`config.mk`:
```
export PLATFORM = ihp-sg13g2
export DESIGN_NAME = wb_slave_regmem
export DESIGN_NICKNAME = d
export VERILOG_FILES = /design/src/rtl/wb_slave_regmem.sv
export SDC_FILE = /design/constraint.sdc
export NUM_CORES = 1
export LEC_CHECK = 0
export BUFFER_PORTS_ARGS = -buffer_cell sg13g2_buf_1
export CAP_MARGIN = 10
export CORE_MARGIN = 25
export CORE_UTILIZATION = 61
export CTS_BUF_LIST = sg13g2_buf_8
export DETAILED_ROUTE_END_ITERATION = 10
export GPL_TIMING_DRIVEN = 0
export PLACE_DENSITY = 0.82
export SLEW_MARGIN = 20
export SYNTH_ARGS = -nofsm -noshare
export SYNTH_HDL_FRONTEND = slang
export SYNTH_SLANG_ARGS = --single-unit
```
`constraint.sdc`:
```
create_clock -name clk_i -period 3.4 [get_ports clk_i]
set_input_delay 0.34 -clock clk_i [delete_from_list [all_inputs] [get_ports clk_i]]
set_output_delay 0.34 -clock clk_i [all_outputs]
set_load 0.05 [all_outputs]
```
`src/rtl/wb_slave_regmem.sv`:
```
// Wishbone classic-cycle slave: DEPTH-word byte-lane register memory with data tags, wait states
// and error termination. Define WB_SLAVE_RTY_EN to answer accesses made during the busy window with rty_o.
//
// state | meaning
// IDLE  | waiting for cyc_i & stb_i; transfer fields latched on accept
// WAIT  | wait-state countdown, or stall until the post-write busy window closes
// TERM  | one-cycle ack_o / err_o / rty_o; writes commit at the end of this cycle
// DONE  | mandatory recovery cycle, stb_i ignored
module wb_slave_regmem #(
  parameter int DATA_W      = 32,
  parameter int SEL_W       = DATA_W / 8,
  parameter int TAG_W       = 4,
  parameter int ADR_W       = 32,
  parameter int DEPTH       = 16,
  parameter int WAIT_STATES = 1,
  parameter int BUSY_CYCLES = 2
) (
  input  logic              clk_i,
  input  logic              rst_i,
  input  logic [ADR_W-1:0]  adr_i,
  input  logic [DATA_W-1:0] dat_i,
  input  logic [SEL_W-1:0]  sel_i,
  input  logic [TAG_W-1:0]  tgd_i,
  input  logic              we_i,
  input  logic              stb_i,
  input  logic              cyc_i,
  output logic [DATA_W-1:0] dat_o,
  output logic [TAG_W-1:0]  tgd_o,
  output logic              ack_o,
  output logic              err_o,
  output logic              rty_o
);
  localparam int IDX_W = $clog2(DEPTH);
  localparam logic [2:0] WAIT_LOAD = (WAIT_STATES > 0) ? 3'(WAIT_STATES - 1) : 3'd0;
  localparam logic [2:0] BUSY_LOAD = 3'(BUSY_CYCLES);

  typedef enum logic [1:0] {ST_IDLE, ST_WAIT, ST_TERM, ST_DONE} state_t;

  state_t            state_q, state_d;
  logic [2:0]        wait_cnt_q, wait_cnt_d;
  logic [2:0]        busy_cnt_q;
  logic              stall_q, stall_d;
  logic              rty_q, rty_d;
  logic              err_q;
  logic              we_q;
  logic [IDX_W-1:0]  idx_q;
  logic [SEL_W-1:0]  sel_q;
  logic [DATA_W-1:0] dat_q;
  logic [TAG_W-1:0]  tgd_q;
  logic [DATA_W-1:0] rd_dat_q;
  logic [TAG_W-1:0]  rd_tgd_q;
  logic [DATA_W-1:0] mem_dat [DEPTH];
  logic [TAG_W-1:0]  mem_tgd [DEPTH];

  logic              accept, dec_err, busy, term, wr_commit, load_rd;
  logic [IDX_W-1:0]  adr_idx, rd_idx;

  assign adr_idx   = adr_i[IDX_W+1:2];
  assign dec_err   = (adr_i[1:0] != 2'b00) || (adr_i[ADR_W-1:IDX_W+2] != '0);
  assign busy      = (busy_cnt_q != 3'd0);
  assign accept    = (state_q == ST_IDLE) && cyc_i && stb_i;
  assign term      = (state_q == ST_TERM) && cyc_i;
  assign wr_commit = term && we_q && !err_q && !rty_q;
  assign load_rd   = (state_d == ST_TERM) && (state_q != ST_TERM);
  // zero-wait accepts go straight to TERM before the latched index exists
  assign rd_idx    = (state_q == ST_IDLE) ? adr_idx : idx_q;

  always_comb begin
    state_d    = state_q;
    wait_cnt_d = wait_cnt_q;
    stall_d    = stall_q;
    rty_d      = rty_q;
    case (state_q)
      ST_IDLE: begin
        if (cyc_i && stb_i) begin
          wait_cnt_d = WAIT_LOAD;
          stall_d    = 1'b0;
          rty_d      = 1'b0;
`ifdef WB_SLAVE_RTY_EN
          if (busy && !dec_err) begin
            rty_d   = 1'b1;
            state_d = ST_TERM;
          end else begin
            state_d = (WAIT_STATES > 0) ? ST_WAIT : ST_TERM;
          end
`else
          if (busy) begin
            stall_d = 1'b1;
            state_d = ST_WAIT;
          end else begin
            state_d = (WAIT_STATES > 0) ? ST_WAIT : ST_TERM;
          end
`endif
        end
      end
      ST_WAIT: begin
        if (!cyc_i) begin
          state_d = ST_IDLE;
          stall_d = 1'b0;
        end else if (stall_q) begin
          // the normal wait states start only once the busy window has closed
          if (!busy) begin
            stall_d    = 1'b0;
            wait_cnt_d = WAIT_LOAD;
            if (WAIT_STATES == 0) state_d = ST_TERM;
          end
        end else if (wait_cnt_q == 3'd0) begin
          state_d = ST_TERM;
        end else begin
          wait_cnt_d = wait_cnt_q - 3'd1;
        end
      end
      ST_TERM: state_d = cyc_i ? ST_DONE : ST_IDLE;
      ST_DONE: state_d = ST_IDLE;
      default: state_d = ST_IDLE;
    endcase
  end

  always_ff @(posedge clk_i or negedge rst_i) begin
    if (!rst_i) begin
      state_q    <= ST_IDLE;
      wait_cnt_q <= '0;
      stall_q    <= 1'b0;
      rty_q      <= 1'b0;
    end else begin
      state_q    <= state_d;
      wait_cnt_q <= wait_cnt_d;
      stall_q    <= stall_d;
      rty_q      <= rty_d;
    end
  end

  always_ff @(posedge clk_i or negedge rst_i) begin
    if (!rst_i) begin
      idx_q <= '0;
      we_q  <= 1'b0;
      sel_q <= '0;
      dat_q <= '0;
      tgd_q <= '0;
      err_q <= 1'b0;
    end else if (accept) begin
      idx_q <= adr_idx;
      we_q  <= we_i;
      sel_q <= sel_i;
      dat_q <= dat_i;
      tgd_q <= tgd_i;
      err_q <= dec_err;
    end
  end

  always_ff @(posedge clk_i or negedge rst_i) begin
    if (!rst_i)             busy_cnt_q <= '0;
    else if (wr_commit)     busy_cnt_q <= BUSY_LOAD;
    else if (busy)          busy_cnt_q <= busy_cnt_q - 3'd1;
  end

  always_ff @(posedge clk_i or negedge rst_i) begin
    if (!rst_i) begin
      rd_dat_q <= '0;
      rd_tgd_q <= '0;
    end else if (load_rd) begin
      rd_dat_q <= mem_dat[rd_idx];
      rd_tgd_q <= mem_tgd[rd_idx];
    end
  end

  always_ff @(posedge clk_i or negedge rst_i) begin
    if (!rst_i) begin
      for (int i = 0; i < DEPTH; i++) begin
        mem_dat[i] <= '0;
        mem_tgd[i] <= '0;
      end
    end else if (wr_commit) begin
      for (int b = 0; b < SEL_W; b++) begin
        if (sel_q[b]) mem_dat[idx_q][8*b +: 8] <= dat_q[8*b +: 8];
      end
      mem_tgd[idx_q] <= tgd_q;
    end
  end

  assign ack_o = term && !err_q && !rty_q;
  assign err_o = term && err_q;
`ifdef WB_SLAVE_RTY_EN
  assign rty_o = term && rty_q;
`else
  assign rty_o = 1'b0;
`endif
  assign dat_o = (ack_o && !we_q) ? rd_dat_q : '0;
  assign tgd_o = (ack_o && !we_q) ? rd_tgd_q : '0;

endmodule

```
==> results by group, run 1 <==
Outcome
  • Status: finished, violations left
  • Violated checks: max-fanout violations

Timing
  • Period Utilization, post-route: 0.932
  • Final setup violation count: 0
  • Max Slew Vio Count: 0
  • Period minus WS final: 3170 ps
  • Unrepaired setup endpoints after global routing: no
  • Max-fanout violation count: 1
  • Worst Setup Slack, final: 231 ps
  • Max Clock Freq: 0.316 GHz
  • Final hold vios: 0
  • Tightest Pin Transition: 542 ps
  • Clk_skew: 11.2 ps
  • Worst rel slew slack: 0.784

Final layout
  • Area growth, synth to finish: 9.34%
  • Non-Filler Instances: 3269
  • Layout fillers: 4102
  • Number of diodes: 0
  • Proportion of layout cells with a drive suffix above 1: 0.0942
  • Leading cell type in the layout, fill and taps excluded: mux2_1
  • Fin util: 0.676
  • Multi-input logic area: 21800 µm²
  • Most frequent cells in the layout: mux2_1 (726), dfrbpq_1 (667), buf_1 (511)
  • Register Area: 32700 µm²
  • Nets: 3334
  • Post-route cell area: 63800 µm²

Yosys
  • Syn nets: 2849
  • XOR/XNOR Fraction of Synth Area: 0
  • Synth area leaders: dfrbpq_1 (56%), mux2_1 (23%), nand2_1 (2.7%)
  • Sequential-to-total area share from yosys stat: 0.560
  • Yosys reg bits: 667
  • Cells after Synth: 2772
  • Area fraction in compound gates after synthesis: 0.0422
  • Simple logic cell fraction of the synthesized area: 0.103
  • Largest family of logic cells by synthesized area: multiplexers
  • Cell variety after synth: 32
  • Ys Warns: 1
  • Synth area leader: dfrbpq_1
  • Synth top area share: 0.560
  • Top_reg_cell synth: dfrbpq_1
  • Synthesized area per cell: 21.1 µm²
  • Post-synthesis mux area share: 0.229
  • Mapped Area: 58400 µm²

Global routing
  • Vias in the first global route: 24497
  • GRT Total Usage: 0.149
  • Pin count of the biggest net entering global routing: 17
  • Antenna violations before repair: 0
  • First-pass GRT wire length: 212000 µm
  • Gr ovfl total: 0

Detailed routing
  • WL final: 150000 µm
  • DR WL/cell: 45.8 µm
  • Count of TritonRoute iterations in the first routing pass: 5
  • Vias per inst: 7.49
  • Routed Metal3 length: 67900 µm
  • Detailed Route Iter0 Violations: 1940
  • Final ANT Viol Nets: 0
  • Post-route DRC: 0
  • Vias: 24498
  • Metal2 WL: 66900 µm
  • WL Metal4: 13500 µm

CTS
  • Clock Root Buffer: buf_8
  • Total CTS buffers: 101
  • Sink Count: 667
  • Worst-Skew Late Latency: 390 ps
  • Setup repair bufs after CTS: 0
  • Reg clk slew, reported paths: 40 ps
  • CTS tree: built
  • Max clock buf depth: 3
  • H-tree depth: 4

Die
  • Initial Util: 0.618
  • Core area: 94500 µm²
  • N_taps: 0
  • Die area: 129000 µm²
  • Boundary Pins: 116
  • Die height: 359 µm
  • Rows: 81
  • Die X: 359 µm

Worst setup path
  • Top cell by count, worst path: buf_1
  • Max stage delay on crit path: 440 ps
  • Worst path required time: 3060 ps
  • Crit path max-delay cell type: buf_1
  • Critical Path Start Type: register
  • Critical path cell sequence: buf_4, buf_1, nand2_1, nor2b_1, nor2b_1, buf_2, buf_1, buf_1, buf_1, and2_1, buf_1
  • CP Capture Type: primary output
  • Crit path kind: register to primary output
  • Worst-path maximum fanout: 8
  • Critical Path AT: 2830 ps

Power
  • Peak VDD IR: 5020 µV
  • Power Total: 0.0211 W
  • Static Leak: 2350 nW
  • Pwr dens: 330 nW/µm²

Hold path
  • Worst hold path type: input port to register

Place
  • Detail Placement HPWL: 116000 µm
  • Final GP Congestion: 0.550
  • Area post-placement: 61200 µm²
  • Placed Cells: 3154
  • Dpl ws: 463 ps
  • PortBufs: 109

Flow run
  • # Max-Cap Violations: 0
==> per-stage QoR <==
stage | hold slack, ps | TNS, ps
2_1_floorplan | 244 | 0
3_3_place_gp | 258 | -7927350
3_5_place_dp | 267 | 0
4_1_cts | 74.6 | 0
5_1_grt | 54.3 | 0
6_report | 140 | 0
==> critical path: cells and delay by family (launching register included) <==
kind	cells	cell delay [ps]
and+or+nand+nor	4	580
DFF	1	170
buffers and inverters	7	1680
==> final cells by class <==
cell class,instances,area share
plain buffers,304,0.0472
clock buffers,113,0.0417
clock inverters,2,0.000256
inverters,156,0.0133
multi-input cells,1644,0.342
flip-flops and latches,667,0.512
tie cells,1,0.000114
repair buffers,382,0.0435
==> synth_stat cells, drive strengths merged, types with 37 or more instances <==
master,n
mux2,726
dfrbpq,667
buf,304
nand2,220
inv,156
nor2,110
o21ai,109
nand3,108
and2,105
a221oi,66
nand4,42
a22oi,38
or2,37
==> state kept, by name, indices dropped and copies added (netlist names), 2 cells and up <==
name        cells
busy_cnt_q      3
dat_q          32
idx_q           4
mem_dat       512
mem_tgd        64
rd_dat_q       32
rd_tgd_q        4
sel_q           4
state_q         2
tgd_q           4
wait_cnt_q      3
==> logic make-up after synthesis <==
| logic type | after synthesis |
|---|---|
| multiplexers | 731 |
| AND/OR/NAND/NOR | 689 |
| flip-flops | 667 |
| buffers and inverters | 460 |
| AO/OA/AOI/OAI | 224 |
| other | 1 |
==> worst paths after layout <==
kind	startpoint	end	slack, ps	depth (start not counted)
min in group asynchronous	rst_i	rd_dat_q[10]$_DFFE_PN0P_	670	3
min reg2reg	busy_cnt_q[0]$_DFFE_PN0P_	busy_cnt_q[0]$_DFFE_PN0P_	280	1
max in group asynchronous	rst_i	dat_q[25]$_DFFE_PN0P_	1670	7
min	tgd_i[3]	tgd_q[3]$_DFFE_PN0P_	140	2
max reg2reg	state_q[1]$_DFF_PN0_	rd_dat_q[19]$_DFFE_PN0P_	560	14
max	state_q[1]$_DFF_PN0_	dat_o[2]	230	11
==> power breakdown <==
part / switching (W) / total [W] / internal (W)
registers: 0.000247 / 0.0119 / 0.0116
clock network: 0.00201 / 0.00445 / 0.00244
logic: 0.00311 / 0.00477 / 0.00165
==> layer usage <==
metal | track usage | up-vias | share of wire
Metal5 | 0.00249 | - | 0.0092
Metal1 | - | 11064 | -
Metal3 | 0.245 | 1393 | 0.45
Metal4 | 0.0254 | 88 | 0.090
Metal2 | 0.333 | 11953 | 0.45
==> timing repair <==
item | 4_1_cts | 5_1_grt
resized for setup | 0 | 1
endpoints found under the setup margin | 0 | 5
endpoints found under the hold margin | 0 | 0
hold buffers | 0 | 0
(Power assumes the default switching activity.)
==> run 2, diff against run 1 <==
--- a/config.mk
+++ b/config.mk
@@ -8,11 +8,11 @@
 export BUFFER_PORTS_ARGS = -buffer_cell sg13g2_buf_1
 export CAP_MARGIN = 10
 export CORE_MARGIN = 25
-export CORE_UTILIZATION = 61
+export CORE_UTILIZATION = 56
 export CTS_BUF_LIST = sg13g2_buf_8
 export DETAILED_ROUTE_END_ITERATION = 10
 export GPL_TIMING_DRIVEN = 0
-export PLACE_DENSITY = 0.82
+export PLACE_DENSITY = 0.79
 export SLEW_MARGIN = 20
 export SYNTH_ARGS = -nofsm -noshare
 export SYNTH_HDL_FRONTEND = slang
==> constraint.sdc (replaced) <==
create_clock -name clk_i -period 2.7 [get_ports clk_i]
set_input_delay 0.27 -clock clk_i [delete_from_list [all_inputs] [get_ports clk_i]]
set_output_delay 0.27 -clock clk_i [all_outputs]
set_load 0.05 [all_outputs]
==> run 2 against run 1 <==
Effect of this change: the run still ends with max-fanout violations unresolved; sequential power grew 25%; utilization shrank 5.7 points; clock power grew 26%; final cell count grew 0.31%; design area grew 0.35%; combinational power grew 26%; flip-flop and latch count is the same; critical endpoint is now rd_dat_q[23]$_DFFE_PN0P_; largest cell class unchanged.
==> results by group, run 2 (synthesis results as in run 1) <==
Timing
  • Max Clock Freq: 0.383 GHz
  • Max-fanout violation count: 1
  • Max Slew Vio Count: 0
  • Tightest Pin Transition: 549 ps
  • Clk_skew: 15.2 ps
  • Worst rel slew slack: 0.781
  • Final hold vios: 0
  • Hold WS: 65.2 ps
  • Final setup violation count: 0
  • Period Utilization, post-route: 0.968
  • Period minus WS final: 2610 ps
  • Unrepaired setup endpoints after global routing: no

Worst setup path
  • Worst-path maximum fanout: 8
  • Top cell by count, worst path: buf_4
  • Worst setup path endpoint: rd_dat_q[23]$_DFFE_PN0P_
  • Critical path cell sequence: buf_4, buf_1, nor2_1, buf_4, mux2_1, buf_2, buf_8, buf_2, buf_4, buf_1, mux2_1, a22oi_1, nand4_1, nand3_1
  • CP Capture Type: register
  • Critical Path AT: 2870 ps
  • Critical Path Start Type: register
  • Max stage delay on crit path: 340 ps
  • Crit path max-delay cell type: buf_1
  • R2R setup slack: 90 ps
  • Crit path kind: register to register
  • Worst path required time: 2950 ps
  • Worst Reg-to-Reg Cells: 14
  • RR Startpoint: state_q[1]$_DFF_PN0_
  • CP startpoint: state_q[1]$_DFF_PN0_
  • Worst reg2reg endpoint: rd_dat_q[23]$_DFFE_PN0P_

Detailed routing
  • DR WL/cell: 46.4 µm
  • Vias: 24467
  • Count of TritonRoute iterations in the first routing pass: 5
  • Routed Metal3 length: 67700 µm
  • Final ANT Viol Nets: 0
  • Metal2 WL: 68600 µm
  • Detailed Route Iter0 Violations: 2090
  • Post-route DRC: 0
  • Vias per inst: 7.46
  • Max Used Layer: Metal5
  • WL Metal4: 15000 µm
  • WL final: 152000 µm

Die
  • Die area: 139000 µm²
  • Boundary Pins: 116
  • Die X: 373 µm
  • Rows: 85
  • Core area: 103000 µm²
  • N_taps: 0
  • Initial Util: 0.564
  • Die height: 373 µm

Place
  • Final GP Congestion: 0.543
  • Area post-placement: 61200 µm²
  • PortBufs: 109
  • Detail Placement HPWL: 119000 µm

Final layout
  • Post-route cell area: 64100 µm²
  • Nets: 3342
  • Multi-input logic area: 21800 µm²
  • Fin util: 0.619
  • Most frequent cells in the layout: mux2_1 (726), dfrbpq_1 (667), buf_1 (494)
  • Proportion of layout cells with a drive suffix above 1: 0.100
  • Layout fillers: 4811
  • Leading cell type in the layout, fill and taps excluded: mux2_1
  • Register Area: 32700 µm²
  • Top reg by flops: mem_dat
  • Max reg flops: 512
  • Largest regs: mem_dat (512), mem_tgd (64)
  • Area growth, synth to finish: 9.72%

Power
  • Pwr dens: 414 nW/µm²
  • Switching Share: 0.254
  • Switching power: 0.00674 W
  • Comb pwr share: 0.227
  • Peak VDD IR: 6640 µV
  • Register share of total power: 0.561
  • Static Leak: 2900 nW
  • Int Power: 0.0198 W
  • Clk pwr share: 0.212

CTS
  • Total CTS buffers: 101
  • CTS tree: built
  • Sink Count: 667
  • Setup repair bufs after CTS: 0
  • Clock Root Buffer: buf_8
  • Max clock buf depth: 3
  • Worst-Skew Late Latency: 390 ps
  • H-tree depth: 4
  • Reg clk slew, reported paths: 30 ps

Flow run
  • # Max-Cap Violations: 0

Outcome
  • Status: finished, violations left
  • Violated checks: max-fanout violations

Global routing
  • Vias in the first global route: 24246
  • GRT Total Usage: 0.141
  • Pin count of the biggest net entering global routing: 17
  • Antenna violations before repair: 1
  • Gr ovfl total: 0
  • First-pass GRT wire length: 214000 µm

Hold path
  • Hold Crit Start: dat_i[29]
  • Worst hold path type: input port to register
[run 2: changes by cell type in the layout (fill, tap and decap cells not counted), sizes merged]
cell / delta
antennanp: +2
dlygate4sd3: +7
inv: -1
buf: +2
[run 2: repair_timing]
| item | in CTS | in global routing |
|---|---|---|
| gates resized for setup | 18 | 9 |
| setup endpoints to repair | 31 | 24 |
| hold buffers | 0 | 7 |
| endpoints found under the hold margin | 0 | 7 |
[run 2: routing by layer]
metal   vias to the layer above  global-route usage
Metal3                     1412               0.225
Metal5                        -             0.00150
Metal4                       65              0.0236
Metal2                    11918               0.324
Metal1                    11072                   -
[run 2: worst min path at each step]
stage | end | slack [ps] | depth (start not counted)
after floorplan | busy_cnt_q[0]$_DFFE_PN0P_ | 240 | 1
after global placement | busy_cnt_q[0]$_DFFE_PN0P_ | 260 | 1
after detailed placement | busy_cnt_q[0]$_DFFE_PN0P_ | 260 | 1
after CTS | tgd_q[2]$_DFFE_PN0P_ | 10 | 2
after global routing | dat_q[22]$_DFFE_PN0P_ | 1 | 2
final | dat_q[29]$_DFFE_PN0P_ | 70 | 2
[run 2: power groups by stage]
stage	combinational [W]	sequential, W	clock [W]
floorplan	0.00329	0.0149	0
global placement	0.00503	0.0157	0
detailed placement	0.00581	0.0150	0
CTS	0.00584	0.0149	0.00556
global route	0.00633	0.0150	0.00589
finish	0.00602	0.0149	0.00562
[run 2: area by class of cell]
type / count / share of cell area
clock buffer: 114 / 0.0420
multi-input combinational: 1644 / 0.341
inverter: 156 / 0.0133
clock inverter: 1 / 0.000113
timing repair buffer: 390 / 0.0460
antenna: 2 / 0.000170
sequential: 667 / 0.510
tie: 1 / 0.000113
buffer: 304 / 0.0473
[run 2: stage by stage]
| stage | instances | setup TNS (ps) | worst slack, ps | total power [W] |
|---|---|---|---|---|
| finish | 3279 | 0 | 86.7 | 0.0265 |
| global route | 3279 | 0 | 1.91 | 0.0272 |
| CTS | 3270 | 0 | 6.26 | 0.0263 |
| detailed placement | 3155 | -2820 | -198 | 0.0208 |
| global placement | 2881 | -8367490 | -12860 | 0.0207 |
| floorplan | 2772 | 0 | 955 | 0.0182 |
[run 2: critical path, delay by kind of cell, from the launching register on]
kind / cells / cell delay (ps)
flops: 1 / 180
buf+inv: 8 / 1360
simple gates: 3 / 400
mux: 2 / 380
compound gates: 1 / 140
==> run 3, diff against run 2 <==
--- a/config.mk
+++ b/config.mk
@@ -11,7 +11,6 @@
 export CORE_UTILIZATION = 56
 export CTS_BUF_LIST = sg13g2_buf_8
 export DETAILED_ROUTE_END_ITERATION = 10
-export GPL_TIMING_DRIVEN = 0
 export PLACE_DENSITY = 0.79
 export SLEW_MARGIN = 20
 export SYNTH_ARGS = -nofsm -noshare
==> run 3 against run 2 <==
Effect of this change: the flow still finishes with violations (max-fanout violations); largest cell class unchanged; design area down 2.8%; sequential power about the same; worst hold slack better by 16 ps; global-route usage down 3.6 points; critical path type is now input port to primary output.
==> results by group, run 3 (synthesis results as in run 1) <==
CTS
  • CTS tree: built
  • H-tree depth: 4
  • Worst-Skew Late Latency: 390 ps
  • Setup repair bufs after CTS: 0
  • Cts repair resizes: 0
  • Hold Buf Count CTS: 0
  • Total CTS buffers: 101
  • Clock Root Buffer: buf_8
  • Sink Count: 667
  • Max clock buf depth: 3
  • Reg clk slew, reported paths: 30 ps

Detailed routing
  • DR WL/cell: 36.2 µm
  • Post-route DRC: 0
  • Vias per inst: 7.03
  • Detailed Route Iter0 Violations: 1320
  • Count of TritonRoute iterations in the first routing pass: 5
  • Final ANT Viol Nets: 0
  • Vias: 21890
  • WL final: 113000 µm

Worst setup path
  • Crit path max-delay cell type: nor2b_1
  • Critical Path Start Type: input port
  • Critical Path AT: 2280 ps
  • CP Capture Type: primary output
  • Worst path bufs/invs: 6
  • Top cell by count, worst path: buf_1
  • Top delay family on crit path: buffers and inverters
  • Crit path kind: input port to primary output
  • Max stage delay on crit path: 400 ps
  • Critical path cell sequence: dlygate4sd3_1, buf_1, buf_1, nand2_1, nor2b_1, nor2b_1, buf_4, buf_1, and2_1, buf_1
  • Worst-path maximum fanout: 8
  • Worst path required time: 2430 ps

Final layout
  • Area growth, synth to finish: 6.64%
  • Top reg by flops: mem_dat
  • Most frequent cells in the layout: mux2_1 (726), dfrbpq_1 (667), buf_1 (479)
  • Max reg flops: 512
  • Leading cell type in the layout, fill and taps excluded: mux2_1
  • Proportion of layout cells with a drive suffix above 1: 0.0523
  • Layout fillers: 4899
  • Largest regs: mem_dat (512), mem_tgd (64)
  • Fin util: 0.602
  • Post-route cell area: 62300 µm²
  • Nets: 3179
  • Number of diodes: 0

Timing
  • Period minus WS final: 2550 ps
  • Max Clock Freq: 0.393 GHz
  • Max-fanout violation count: 1
  • Final hold vios: 0
  • Clk_skew: 19.9 ps
  • Tightest Pin Transition: 750 ps
  • Unrepaired setup endpoints after global routing: no
  • Setup Total Neg Slack: 0 ps
  • Final setup violation count: 0
  • Worst Setup Slack, final: 153 ps
  • Max Slew Vio Count: 0
  • Worst rel slew slack: 0.701
  • Period Utilization, post-route: 0.943

Die
  • Boundary Pins: 116
  • Die height: 373 µm
  • Core area: 103000 µm²
  • Rows: 85
  • Initial Util: 0.564
  • Die X: 373 µm
  • N_taps: 0
  • Die area: 139000 µm²

Global routing
  • Antenna violations before repair: 0
  • First-pass GRT wire length: 172000 µm
  • GRT Total Usage: 0.105
  • Vias in the first global route: 23062
  • Pin count of the biggest net entering global routing: 17
  • Gr ovfl total: 0

Power
  • Static Leak: 2980 nW
  • Peak VDD IR: 11500 µV
  • Power Total: 0.0251 W
  • Pwr dens: 404 nW/µm²

Outcome
  • Violated checks: max-fanout violations
  • Status: finished, violations left

Place
  • Dpl ws: 490 ps
  • Final GP Congestion: 0.548
  • Area post-placement: 59200 µm²
  • PortBufs: 114
  • Detail Placement HPWL: 86600 µm

Hold path
  • Worst hold path type: input port to register

Flow run
  • # Max-Cap Violations: 0
==> run 3: cell types whose count changed in the layout (fill, tap and decap cells not counted), sizes merged <==
cell and change:
antennanp -2, buf -178, dlygate4sd3 +15, inv +1
==> run 3: path summary, 6_finish.rpt <==
path	cells after the start	startpoint	slack, ps	end
worst max-delay path	10	cyc_i	150	dat_o[24]
worst min-delay path	2	dat_i[4]	80	dat_q[4]$_DFFE_PN0P_
worst max register to register	8	state_q[0]$_DFF_PN0_	390	rd_dat_q[7]$_DFFE_PN0P_
worst min register to register	2	mem_dat[313]$_DFFE_PN0P_	300	mem_dat[313]$_DFFE_PN0P_
max in group asynchronous	5	rst_i	1430	mem_tgd[51]$_DFFE_PN0P_
min in group asynchronous	2	rst_i	480	mem_dat[126]$_DFFE_PN0P_
==> run 3: where the power goes <==
part,switching (W),internal [W]
clock network,0.00243,0.00310
registers,0.000503,0.0146
logic,0.00270,0.00177
total,0.00563,0.0195
==> run 3: cell type report <==
type                       count  area [µm²]  share of cell area
sequential                   667       32700               0.525
multi-input combinational   1644       21800               0.351
timing repair buffer         531        4190              0.0673
clock buffer                 114        2690              0.0432
inverter                     156         849              0.0136
clock inverter                 2        10.9            0.000175
tie                            1        7.26            0.000117
==> run 3: metal layers <==
layer | wire [µm] | track usage
Metal2 | 57600 | 0.251
Metal3 | 51300 | 0.173
Metal4 | 3920 | 0.00408
Metal5 | 51 | 0
==> run 3: metrics by stage <==
step           hold slack [ps]  cells
6_report                  81.1   3115
5_1_grt                   15.7   3115
3_5_place_dp               290   2977
2_1_floorplan              244   2772
3_3_place_gp               260   2977
4_1_cts                   16.6   3093
